File: src/rtl/cpu_rf_pkg.sv
// Shared constants and types for the CPU register bank family.
package cpu_rf_pkg;
   localparam int DATA_W_DEF = 16;
   localparam int ADDR_W_DEF = 4;

   typedef logic [DATA_W_DEF-1:0] rf_data_t;
   typedef logic [ADDR_W_DEF-1:0] rf_addr_t;
endpackage

File: src/rtl/reg_file_sb_if.sv
// Decode/writeback-side bus of the register file: addresses, write ports, reserve, read results.
interface reg_file_sb_if import cpu_rf_pkg::*; #(
   parameter int DATA_W = DATA_W_DEF,
   parameter int ADDR_W = ADDR_W_DEF
);
   logic [ADDR_W-1:0] Rd_Addr;
   logic [ADDR_W-1:0] Rs_Addr;
   logic [ADDR_W-1:0] Rm_Addr;
   logic              Rd_Wen;
   logic              Rs_Wen;
   logic [DATA_W-1:0] Rd_Data;
   logic [DATA_W-1:0] Rs_Data;
   logic              Rsv_Wen;
   logic [ADDR_W-1:0] Rsv_Addr;
   logic [DATA_W-1:0] Rd_Out;
   logic [DATA_W-1:0] Rs_Out;
   logic [DATA_W-1:0] Rm_Out;
   logic              Rd_Pend;
   logic              Rs_Pend;
   logic              Rm_Pend;
   logic              Collision;

   modport master (
      output Rd_Addr, Rs_Addr, Rm_Addr, Rd_Wen, Rs_Wen, Rd_Data, Rs_Data, Rsv_Wen, Rsv_Addr,
      input  Rd_Out, Rs_Out, Rm_Out, Rd_Pend, Rs_Pend, Rm_Pend, Collision
   );

   modport slave (
      input  Rd_Addr, Rs_Addr, Rm_Addr, Rd_Wen, Rs_Wen, Rd_Data, Rs_Data, Rsv_Wen, Rsv_Addr,
      output Rd_Out, Rs_Out, Rm_Out, Rd_Pend, Rs_Pend, Rm_Pend, Collision
   );
endinterface

File: src/rtl/rf_read_port.sv
// One combinational read port: stored data and pending bit, with optional write-through.
module rf_read_port #(
   parameter int DATA_W = 16,
   parameter int ADDR_W = 4,
   parameter int BYPASS = 0
) (
   input  logic [ADDR_W-1:0]      addr,
   input  logic [DATA_W-1:0]      mem [2**ADDR_W],
   input  logic [2**ADDR_W-1:0]   pend,
   input  logic                   rd_wen,
   input  logic [ADDR_W-1:0]      rd_addr,
   input  logic [DATA_W-1:0]      rd_data,
   input  logic                   rs_wen,
   input  logic [ADDR_W-1:0]      rs_addr,
   input  logic [DATA_W-1:0]      rs_data,
   input  logic                   rsv_wen,
   input  logic [ADDR_W-1:0]      rsv_addr,
   output logic [DATA_W-1:0]      data,
   output logic                   pend_out
);
   logic byp_en;
   logic rd_hit;
   logic rs_hit;
   logic rsv_hit;

   assign byp_en  = (BYPASS != 0);
   assign rd_hit  = rd_wen  && (rd_addr  == addr);
   assign rs_hit  = rs_wen  && (rs_addr  == addr);
   assign rsv_hit = rsv_wen && (rsv_addr == addr);

   // Rs has priority on bypass to mirror which write lands in storage.
   always_comb begin
      data     = mem[addr];
      pend_out = pend[addr];
      if (byp_en) begin
         if (rs_hit) begin
            data = rs_data;
         end else if (rd_hit) begin
            data = rd_data;
         end
         if (rs_hit || rd_hit) begin
            pend_out = rsv_hit;
         end
      end
   end
endmodule

File: src/rtl/reg_file_sb.sv
// Multi-port register file with async clear, pending-result scoreboard and write-collision flag.
module reg_file_sb import cpu_rf_pkg::*; #(
   parameter int DATA_W  = DATA_W_DEF,
   parameter int ADDR_W  = ADDR_W_DEF,
   parameter int ZERO_R0 = 0,
   parameter int BYPASS  = 0
) (
   input logic          Clock,
   input logic          nReset,
   reg_file_sb_if.slave rf
);
   localparam int DEPTH = 2**ADDR_W;

   logic [DATA_W-1:0] mem [DEPTH];
   logic [DEPTH-1:0]  pend;
   logic [DEPTH-1:0]  pend_nxt;
   logic              rd_we;
   logic              rs_we;
   logic              rsv_we;
   logic              collision_q;
   logic              zero_en;

   // R0 is masked at the enables, so storage, scoreboard and bypass never see it touched.
   assign zero_en = (ZERO_R0 != 0);
   assign rd_we   = rf.Rd_Wen  && !(zero_en && (rf.Rd_Addr  == '0));
   assign rs_we   = rf.Rs_Wen  && !(zero_en && (rf.Rs_Addr  == '0));
   assign rsv_we  = rf.Rsv_Wen && !(zero_en && (rf.Rsv_Addr == '0));

   always_comb begin
      pend_nxt = pend;
      if (rd_we)  pend_nxt[rf.Rd_Addr]  = 1'b0;
      if (rs_we)  pend_nxt[rf.Rs_Addr]  = 1'b0;
      if (rsv_we) pend_nxt[rf.Rsv_Addr] = 1'b1;
   end

   // Rs write is issued last so it wins a same-address collision.
   always_ff @(posedge Clock or negedge nReset) begin
      if (!nReset) begin
         for (int i = 0; i < DEPTH; i++) begin
            mem[i] <= '0;
         end
         pend        <= '0;
         collision_q <= 1'b0;
      end else begin
         if (rd_we) mem[rf.Rd_Addr] <= rf.Rd_Data;
         if (rs_we) mem[rf.Rs_Addr] <= rf.Rs_Data;
         pend        <= pend_nxt;
         collision_q <= rf.Rd_Wen && rf.Rs_Wen && (rf.Rd_Addr == rf.Rs_Addr);
      end
   end

   assign rf.Collision = collision_q;

   rf_read_port #(.DATA_W(DATA_W), .ADDR_W(ADDR_W), .BYPASS(BYPASS)) u_rd_port (
      .addr(rf.Rd_Addr), .mem(mem), .pend(pend),
      .rd_wen(rd_we), .rd_addr(rf.Rd_Addr), .rd_data(rf.Rd_Data),
      .rs_wen(rs_we), .rs_addr(rf.Rs_Addr), .rs_data(rf.Rs_Data),
      .rsv_wen(rsv_we), .rsv_addr(rf.Rsv_Addr),
      .data(rf.Rd_Out), .pend_out(rf.Rd_Pend)
   );

   rf_read_port #(.DATA_W(DATA_W), .ADDR_W(ADDR_W), .BYPASS(BYPASS)) u_rs_port (
      .addr(rf.Rs_Addr), .mem(mem), .pend(pend),
      .rd_wen(rd_we), .rd_addr(rf.Rd_Addr), .rd_data(rf.Rd_Data),
      .rs_wen(rs_we), .rs_addr(rf.Rs_Addr), .rs_data(rf.Rs_Data),
      .rsv_wen(rsv_we), .rsv_addr(rf.Rsv_Addr),
      .data(rf.Rs_Out), .pend_out(rf.Rs_Pend)
   );

   rf_read_port #(.DATA_W(DATA_W), .ADDR_W(ADDR_W), .BYPASS(BYPASS)) u_rm_port (
      .addr(rf.Rm_Addr), .mem(mem), .pend(pend),
      .rd_wen(rd_we), .rd_addr(rf.Rd_Addr), .rd_data(rf.Rd_Data),
      .rs_wen(rs_we), .rs_addr(rf.Rs_Addr), .rs_data(rf.Rs_Data),
      .rsv_wen(rsv_we), .rsv_addr(rf.Rsv_Addr),
      .data(rf.Rm_Out), .pend_out(rf.Rm_Pend)
   );
endmodule

File: src/flat_wrapper.sv
// flat-port wrapper written by rule: the top's interface ports become plain ports
module reg_file_sb_flat import cpu_rf_pkg::*;
#(
   parameter int DATA_W  = DATA_W_DEF,
   parameter int ADDR_W  = ADDR_W_DEF,
   parameter int ZERO_R0 = 0,
   parameter int BYPASS  = 0
)
  (Clock, nReset, rf_Rd_Addr, rf_Rs_Addr, rf_Rm_Addr, rf_Rd_Wen, rf_Rs_Wen, rf_Rd_Data, rf_Rs_Data, rf_Rsv_Wen, rf_Rsv_Addr, rf_Rd_Out, rf_Rs_Out, rf_Rm_Out, rf_Rd_Pend, rf_Rs_Pend, rf_Rm_Pend, rf_Collision);
  reg_file_sb_if #(.DATA_W(DATA_W), .ADDR_W(ADDR_W)) rf_i ();
  input logic Clock;
  input logic nReset;
  input wire logic [$bits(rf_i.Rd_Addr)-1:0] rf_Rd_Addr;
  input wire logic [$bits(rf_i.Rs_Addr)-1:0] rf_Rs_Addr;
  input wire logic [$bits(rf_i.Rm_Addr)-1:0] rf_Rm_Addr;
  input wire logic [$bits(rf_i.Rd_Wen)-1:0] rf_Rd_Wen;
  input wire logic [$bits(rf_i.Rs_Wen)-1:0] rf_Rs_Wen;
  input wire logic [$bits(rf_i.Rd_Data)-1:0] rf_Rd_Data;
  input wire logic [$bits(rf_i.Rs_Data)-1:0] rf_Rs_Data;
  input wire logic [$bits(rf_i.Rsv_Wen)-1:0] rf_Rsv_Wen;
  input wire logic [$bits(rf_i.Rsv_Addr)-1:0] rf_Rsv_Addr;
  output wire logic [$bits(rf_i.Rd_Out)-1:0] rf_Rd_Out;
  output wire logic [$bits(rf_i.Rs_Out)-1:0] rf_Rs_Out;
  output wire logic [$bits(rf_i.Rm_Out)-1:0] rf_Rm_Out;
  output wire logic [$bits(rf_i.Rd_Pend)-1:0] rf_Rd_Pend;
  output wire logic [$bits(rf_i.Rs_Pend)-1:0] rf_Rs_Pend;
  output wire logic [$bits(rf_i.Rm_Pend)-1:0] rf_Rm_Pend;
  output wire logic [$bits(rf_i.Collision)-1:0] rf_Collision;
  assign rf_i.Rd_Addr = rf_Rd_Addr;
  assign rf_i.Rs_Addr = rf_Rs_Addr;
  assign rf_i.Rm_Addr = rf_Rm_Addr;
  assign rf_i.Rd_Wen = rf_Rd_Wen;
  assign rf_i.Rs_Wen = rf_Rs_Wen;
  assign rf_i.Rd_Data = rf_Rd_Data;
  assign rf_i.Rs_Data = rf_Rs_Data;
  assign rf_i.Rsv_Wen = rf_Rsv_Wen;
  assign rf_i.Rsv_Addr = rf_Rsv_Addr;
  assign rf_Rd_Out = rf_i.Rd_Out;
  assign rf_Rs_Out = rf_i.Rs_Out;
  assign rf_Rm_Out = rf_i.Rm_Out;
  assign rf_Rd_Pend = rf_i.Rd_Pend;
  assign rf_Rs_Pend = rf_i.Rs_Pend;
  assign rf_Rm_Pend = rf_i.Rm_Pend;
  assign rf_Collision = rf_i.Collision;
  reg_file_sb #(.DATA_W(DATA_W), .ADDR_W(ADDR_W), .ZERO_R0(ZERO_R0), .BYPASS(BYPASS)) u_core (.Clock(Clock), .nReset(nReset), .rf(rf_i));
endmodule
File: config.mk
export PLATFORM = asap7
export DESIGN_NAME = reg_file_sb_flat
export DESIGN_NICKNAME = d
export VERILOG_FILES = /design/src/rtl/cpu_rf_pkg.sv /design/src/rtl/reg_file_sb_if.sv /design/src/rtl/rf_read_port.sv /design/src/rtl/reg_file_sb.sv /design/src/flat_wrapper.sv
export SDC_FILE = /design/constraint.sdc
export NUM_CORES = 1
export LEC_CHECK = 0
export BUFFER_PORTS_ARGS = -buffer_cell BUFx2_ASAP7_75t_R
export CAP_MARGIN = 40
export CORE_AREA = 1.2 1.2 18 34.9
export CORNER = WC
export CTS_CLUSTER_SIZE = 30
export DETAILED_ROUTE_END_ITERATION = 6
export DIE_AREA = 0 0 19.2 36.1
export PLACE_DENSITY = 0.83
export REMOVE_ABC_BUFFERS = 1
export SYNTH_ARGS = -nofsm -noshare
export SYNTH_HDL_FRONTEND = slang
export SYNTH_SLANG_ARGS = --single-unit
export TNS_END_PERCENT = 1
File: constraint.sdc
# times in ps, capacitances in fF
create_clock -name Clock -period 420 [get_ports Clock]
set_input_delay 42 -clock Clock [delete_from_list [all_inputs] [get_ports Clock]]
set_output_delay 42 -clock Clock [all_outputs]
set_load 2 [all_outputs]
==> flow_summary_export.csv, run 1 <==
group,metric,value,unit
pwr,p_switching,889,uW
sta,worst_slack,-94.1,ps
global_routing,use_m4,0.0644,
yosys,yosys_warnings,1,
setup_path,worstSetupPathType,"reg -> out",
clocking,cts_root_buffer,"BUFx8",
sta,slew_headroom,0.214,
setup_path,slowest_stage,"DFFASRHQNx1",
place,dpl.cell_count,3334,
pwr,powerDensity,6210,nW/um^2
clocking,cts_htree_levels,1,
yosys,synth_compound_gate_area_share,0.355,
sta,clock.fmax,1940,MHz
pwr,p_clk_frac,0.187,
final_layout,area_delta_synth_final,12.6,%
pwr,internal_power,1.56,mW
detailed_routing,wl_m2,2750,um
sta,whs,2.10,ps
sta,fin_crit,514,ps
setup_path,crit_path_end,"rf_Rs_Out[1]",
yosys,syn_inst,2785,
setup_path,worstSetupStartpoint,"u_core.mem[129]",
clocking,clock-sinks,273,
yosys,synth_comb_area_leader,"compound AO/OA/AOI/OAI gates",
place,post-place-ws,-14.0,ps
detailed_routing,wl_m4,2380,um
clocking,cts_buffer_depth,3,
setup_path,crit_path_frequent_cell,"OA211x2",
floorplan,ios,105,
setup_path,crit_arrival,472,ps
sta,rsz0062_at_grt,"yes",
run,maxCapViolCount,0,
sta,tightest_slew,251,ps
floorplan,die_w,19.2,um
yosys,synth_adder_area_share,0,
final_layout,post-route-util,0.706,
yosys,synthArstFlopShare,1.00,
sta,period_share,1.22,
setup_path,crit_path_end_kind,"primary output",
final_layout,diodes,0,
floorplan,start_util,0.627,
detailed_routing,postRouteAntennaNets,0,
yosys,synth.area.top_cells,"DFFASRHQNx1, OA211x2, NAND2x1, BUFx2, OA31x2",
setup_path,required,378,ps
clocking,clk_latency,127,ps
setup_path,worst-path-max-fanout,4,
place,io_buffers,104,
place,dp_hpwl,8470,um
setup_path,reg2reg_to,"u_core.mem[135]",
floorplan,die-area,693,sq um
floorplan,die_h,36.1,um
setup_path,max_stage_delay,118,ps
detailed_routing,drt_first_pass_iters,4,
global_routing,grt_busiest_layer,"M3",
hold_path,hold_path.class,"in -> reg",
yosys,synthesis.area,351,sq um
yosys,synth_xor_area_frac,0.00137,
final_layout,drive_above_1_share,0.446,
sta,final_hold_viol_count,0,
global_routing,m3_usage,0.425,
final_layout,fin_nets,3249,
yosys,syn_area_per_cell,0.126,sq um
sta,finalSetupViolations,51,
final_layout,final_cells,3453,
clocking,cts_tree,"done",
yosys,synth_flop_cell,"DFFASRHQNx1",
detailed_routing,drc_errors,0,
detailed_routing,vias_per_cell,9.65,
pwr,pwr-share-comb,0.432,
yosys,ys_seq_area_frac,0.295,
sta,clock_skew,0,ps
floorplan,std_cell_rows,124,
clocking,clk_pin_slew,26,ps
yosys,ys_ff_latch,273,
global_routing,grt_max_degree,59,
floorplan,core-area,560,sq um
place,place_congestion,0.696,
pwr,vdd.ir_drop.worst,0.00292,V
yosys,synth_top_area_share,0.295,
global_routing,grt_pass1_vias,28200,
pwr,swShare,0.362,
yosys,synth_cell_types,36,
global_routing,grt_use_total,0.201,
detailed_routing,wl_per_cell,3.49,um
detailed_routing,route.m3.wl,5930,um
status,violations,"setup timing",
yosys,synthTopCellsByCount,"OA211x2, NAND2x1, BUFx2, INVx1, DFFASRHQNx1",
detailed_routing,drt_iter0_markers,1510,
setup_path,crit_path_start_kind,"flop",
global_routing,use_m2,0.403,
yosys,yosysMostFrequentCell,"OA211x2",
setup_path,path_cells,"NAND2x1 -> OA211x2 -> OA33x2 -> OA211x2 -> BUFx6f",
yosys,yosys.area_share.simple,0.234,
pwr,seqPwrFrac,0.381,
global_routing,grt_pass1_wl,17000,um
setup_path,rrSetupSlack,140,ps
sta,slew_violations,0,
detailed_routing,drt_wl_total,12000,um
pwr,p_leak,3910,nW
status,status,"finished, violations left",
detailed_routing,vias,33300,
global_routing,grt.overflow.total,0,
clocking,cts_made_buffers,16,
setup_path,r2r-start,"u_core.mem[135]",
yosys,synth_top_cell_by_area,"DFFASRHQNx1",
setup_path,rr_worst_depth,4,
sta,fin_tns_setup,-4146,ps
worst max-delay path, delay by kind of cell (launching register included):
kind / cells / cell delay, ps
AOI/OAI and AO/OA: 3 / 175
DFF: 1 / 118
buffers and inverters: 1 / 30
and+or+nand+nor: 1 / 22
worst min path at each step:
stage,end,cells after the start,from
finish,u_core.mem[0],3,rf_Rd_Data[0]
global route,u_core.mem[35],4,rf_Rs_Data[3]
CTS,u_core.mem[42],4,rf_Rs_Data[10]
detailed placement,u_core.mem[104],1,nReset
global placement,u_core.mem[111],1,nReset
floorplan,u_core.mem[0],0,nReset
cell families (layout without fill, tap and decap cells):
kind of cell              after synthesis  in the layout
buffers and inverters                 641            789
other                                   1            273
DFF                                   273            273
AOI/OAI and AO/OA                     978            978
xor gates and xnor gates                3              3
and+or+nand+nor                       889            889
cells in the final DEF (no fill, tap or decap):
cell / count
OA211x2: 473
NAND2x1: 408
INVx1: 287
DFFASRHQNx1: 273
TIEHIx1: 273
BUFx2: 224
BUFx6f: 116
BUFx3: 109
NOR2x1: 102
AND2x2: 96
AOI21x1: 96
OA33x2: 86
AO221x1: 83
OA21x2: 81
AND4x1: 70
OR5x1: 68
OR2x2: 68
OA31x2: 64
AO21x1: 47
AO222x2: 30
OR3x1: 21
AND5x1: 18
AND2x4: 17
AO32x1: 14
BUFx16f: 14
BUFx5: 13
BUFx8: 11
AND3x1: 8
OR4x1: 7
INVx2: 6
INVx4: 4
XNOR2x2: 3
NOR2x2: 3
AO33x2: 2
AND5x2: 2
OAI21x1: 2
INVx5: 2
INVx6: 2
AND4x2: 1
BUFx4: 1
flip-flops by register name (all words and copies together), names as in the netlist:
signal / flops
u_core.pend: 16
u_core.rf.Collision: 1
u_core.mem: 256
power by group through the flow:
stage	clock [mW]	sequential (mW)	combinational (mW)
detailed placement	0	0.947	0.960
finish	0.461	0.935	1.06
global route	0.468	0.938	1.09
global placement	0	0.946	0.946
CTS	0.452	0.926	1.04
floorplan	0	0.906	0.732
repair_timing:
item | 4_1_cts | 5_1_grt
setup endpoints to repair | 51 | 51
setup buffers | 44 | 1
pin swaps | 39 | 17
endpoints found under the hold margin | 173 | 2
hold buffers | 45 | 2
resized for setup | 70 | 9
gates cloned | 0 | 0
routing by layer:
metal	vias up	part of all wire
M7	-	0.0012
M6	6	0.0027
M5	52	0.078
M4	777	0.20
M3	4520	0.49
M2	17200	0.23
M1	10800	-
final cells by class:
cell class	count	area, sq um
clock buffer	21	5.72
clock inverter	6	0.612
fill	2767	165
inverter	295	13.1
multi-input combinational	1870	208
sequential	273	103
tap	248	7.23
tie	273	11.9
timing repair buffer	467	45.1
metrics by stage:
step | area, sq um | power (mW)
2_1_floorplan | 336 | 1.64
3_3_place_gp | 379 | 1.89
3_5_place_dp | 379 | 1.91
4_1_cts | 395 | 2.41
5_1_grt | 395 | 2.50
6_report | 395 | 2.46
(Power assumes the default switching activity.)
==> inputs of run 2 (changes only) <==
SKIP_CTS_REPAIR_TIMING = 1   (was default)
==> flow_summary_export.csv, run 2 (same netlist as run 1, synthesis figures left out) <==
group,metric,value,unit
status,status,"finished, violations left",
status,violations,"hold timing, setup timing",
detailed_routing,drt_first_pass_iters,6,
detailed_routing,route.m3.wl,5900,um
setup_path,max_stage_delay,117,ps
place,place_congestion,0.696,
clocking,cts_htree_levels,1,
sta,fin_tns_setup,-4204,ps
sta,rsz0062_at_grt,"yes",
setup_path,worst-path-stages,6,
detailed_routing,wl_per_cell,3.50,um
floorplan,start_util,0.627,
sta,tightest_slew,206,ps
setup_path,worstSetupPathType,"reg -> out",
floorplan,die-area,693,sq um
setup_path,rr_worst_depth,4,
pwr,swShare,0.363,
setup_path,r2r-start,"u_core.mem[192]",
floorplan,core-area,560,sq um
final_layout,post-route-util,0.698,
floorplan,std_cell_rows,124,
pwr,p_switching,879,uW
floorplan,ios,105,
place,dp_hpwl,8470,um
final_layout,fin_nets,3212,
pwr,p_leak,3830,nW
final_layout,drive_above_1_share,0.439,
setup_path,required,378,ps
detailed_routing,drt_wl_total,11900,um
final_layout,diodes,0,
setup_path,rrSetupSlack,145,ps
setup_path,path_delay_family,"compound AO/OA/AOI/OAI gates",
global_routing,grt_pass1_wl,16700,um
hold_path,hold_path.class,"in -> reg",
final_layout,regMostFlops,"u_core.mem",
place,io_buffers,104,
pwr,vdd.ir_drop.worst,0.00289,V
clocking,cts_tree,"done",
place,post-place-ws,-14.0,ps
global_routing,grt.overflow.total,0,
global_routing,grt_pass1_vias,27500,
detailed_routing,wl_m2,2730,um
hold_path,hold_start,"rf_Rs_Data[5]",
final_layout,final_common_cell,"OA211x2",
detailed_routing,vias,33100,
setup_path,reg2reg_to,"u_core.mem[192]",
detailed_routing,vias_per_cell,9.69,
setup_path,slowest_stage,"DFFASRHQNx1",
detailed_routing,wl_m4,2410,um
sta,clock.fmax,1920,MHz
hold_path,hold_depth,4,
sta,period_share,1.24,
pwr,p_clk_frac,0.190,
floorplan,die_h,36.1,um
clocking,clock-sinks,273,
sta,fin_crit,522,ps
detailed_routing,drt_iter0_markers,1589,
sta,whs,-0.227,ps
clocking,clk_latency,126,ps
setup_path,worst-path-max-fanout,4,
global_routing,grt_max_degree,59,
clocking,cts_root_buffer,"BUFx8",
sta,final_hold_viol_count,1,
setup_path,crit_path_start_kind,"flop",
final_layout,area_delta_synth_final,11.4,%
setup_path,path_buf_inv,2,
clocking,cts_made_buffers,16,
sta,finalSetupViolations,51,
setup_path,crit_path_end_kind,"primary output",
detailed_routing,drc_errors,0,
setup_path,path_cells,"BUFx3 -> NAND2x1 -> OA211x2 -> OA33x2 -> AND2x4 -> BUFx6f",
sta,worst_slack,-102,ps
global_routing,grt_use_total,0.198,
sta,slew_violations,0,
clocking,cts_buffer_depth,3,
hold_path,min_to,"u_core.mem[37]",
pwr,seqPwrFrac,0.390,
pwr,pwr-share-comb,0.420,
sta,slew_headroom,0.355,
setup_path,crit_arrival,480,ps
floorplan,die_w,19.2,um
pwr,powerDensity,6180,nW/um^2
final_layout,final_cell_mix,"OA211x2, NAND2x1, INVx1",
run,maxCapViolCount,0,
sta,clock_skew,0,ps
pwr,internal_power,1.54,mW
clocking,clk_pin_slew,26,ps
detailed_routing,postRouteAntennaNets,0,
final_layout,largest_reg_flops,256,
## run 2: changes by cell type in the layout (fill, tap and decap cells not counted), sizes merged
cell | previous run | this run
BUF | 488 | 451
## run 2: worst max-delay path by stage
stage                         start         endpoint
finish              u_core.mem[134]     rf_Rm_Out[6]
global placement      rf_Rs_Addr[0]    rf_Rs_Out[12]
global route        u_core.mem[134]     rf_Rm_Out[6]
CTS                 u_core.mem[130]     rf_Rs_Out[2]
floorplan             rf_Rd_Addr[0]  u_core.mem[176]
detailed placement    rf_Rs_Addr[0]    rf_Rs_Out[12]
## run 2: power by group through the flow
stage | Combinational (mW) | Sequential, mW | Clock [mW]
global placement | 0.946 | 0.946 | 0
CTS | 0.964 | 0.938 | 0.452
detailed placement | 0.960 | 0.947 | 0
finish | 1.02 | 0.944 | 0.460
global route | 1.04 | 0.947 | 0.469
floorplan | 0.732 | 0.906 | 0
## run 2: cell type report
| class | instances | area, sq um |
|---|---|---|
| Sequential cell | 273 | 103 |
| Fill cell | 2836 | 169 |
| Multi-Input combinational cell | 1870 | 208 |
| Clock buffer | 21 | 5.72 |
| Clock inverter | 6 | 0.612 |
| Tap cell | 248 | 7.23 |
| Inverter | 295 | 13.1 |
| Tie cell | 273 | 11.9 |
| Timing Repair Buffer | 430 | 41.2 |
## run 2: tightest hold or removal path, cell delays in order
cell	delay [ps]
BUFx2	23
BUFx2	47
NOR2x1	23
AOI21x1	13
## run 2: per-stage QoR
step / total power, mW / cell area (sq um) / std cells
2_1_floorplan: 1.64 / 336 / 2711
3_3_place_gp: 1.89 / 379 / 3334
3_5_place_dp: 1.91 / 379 / 3334
4_1_cts: 2.35 / 385 / 3361
5_1_grt: 2.46 / 391 / 3416
6_report: 2.42 / 391 / 3416
## run 2: per-layer routing
metal / vias to the layer above / GRT usage / share of wire
M1: 10700 / - / -
M2: 17000 / 0.402 / 0.23
M3: 4607 / 0.419 / 0.49
M4: 776 / 0.0615 / 0.20
M5: 27 / 0.0804 / 0.073
M6: 6 / 0.0000917 / 0.0012
M7: - / 0.00207 / 0.0012
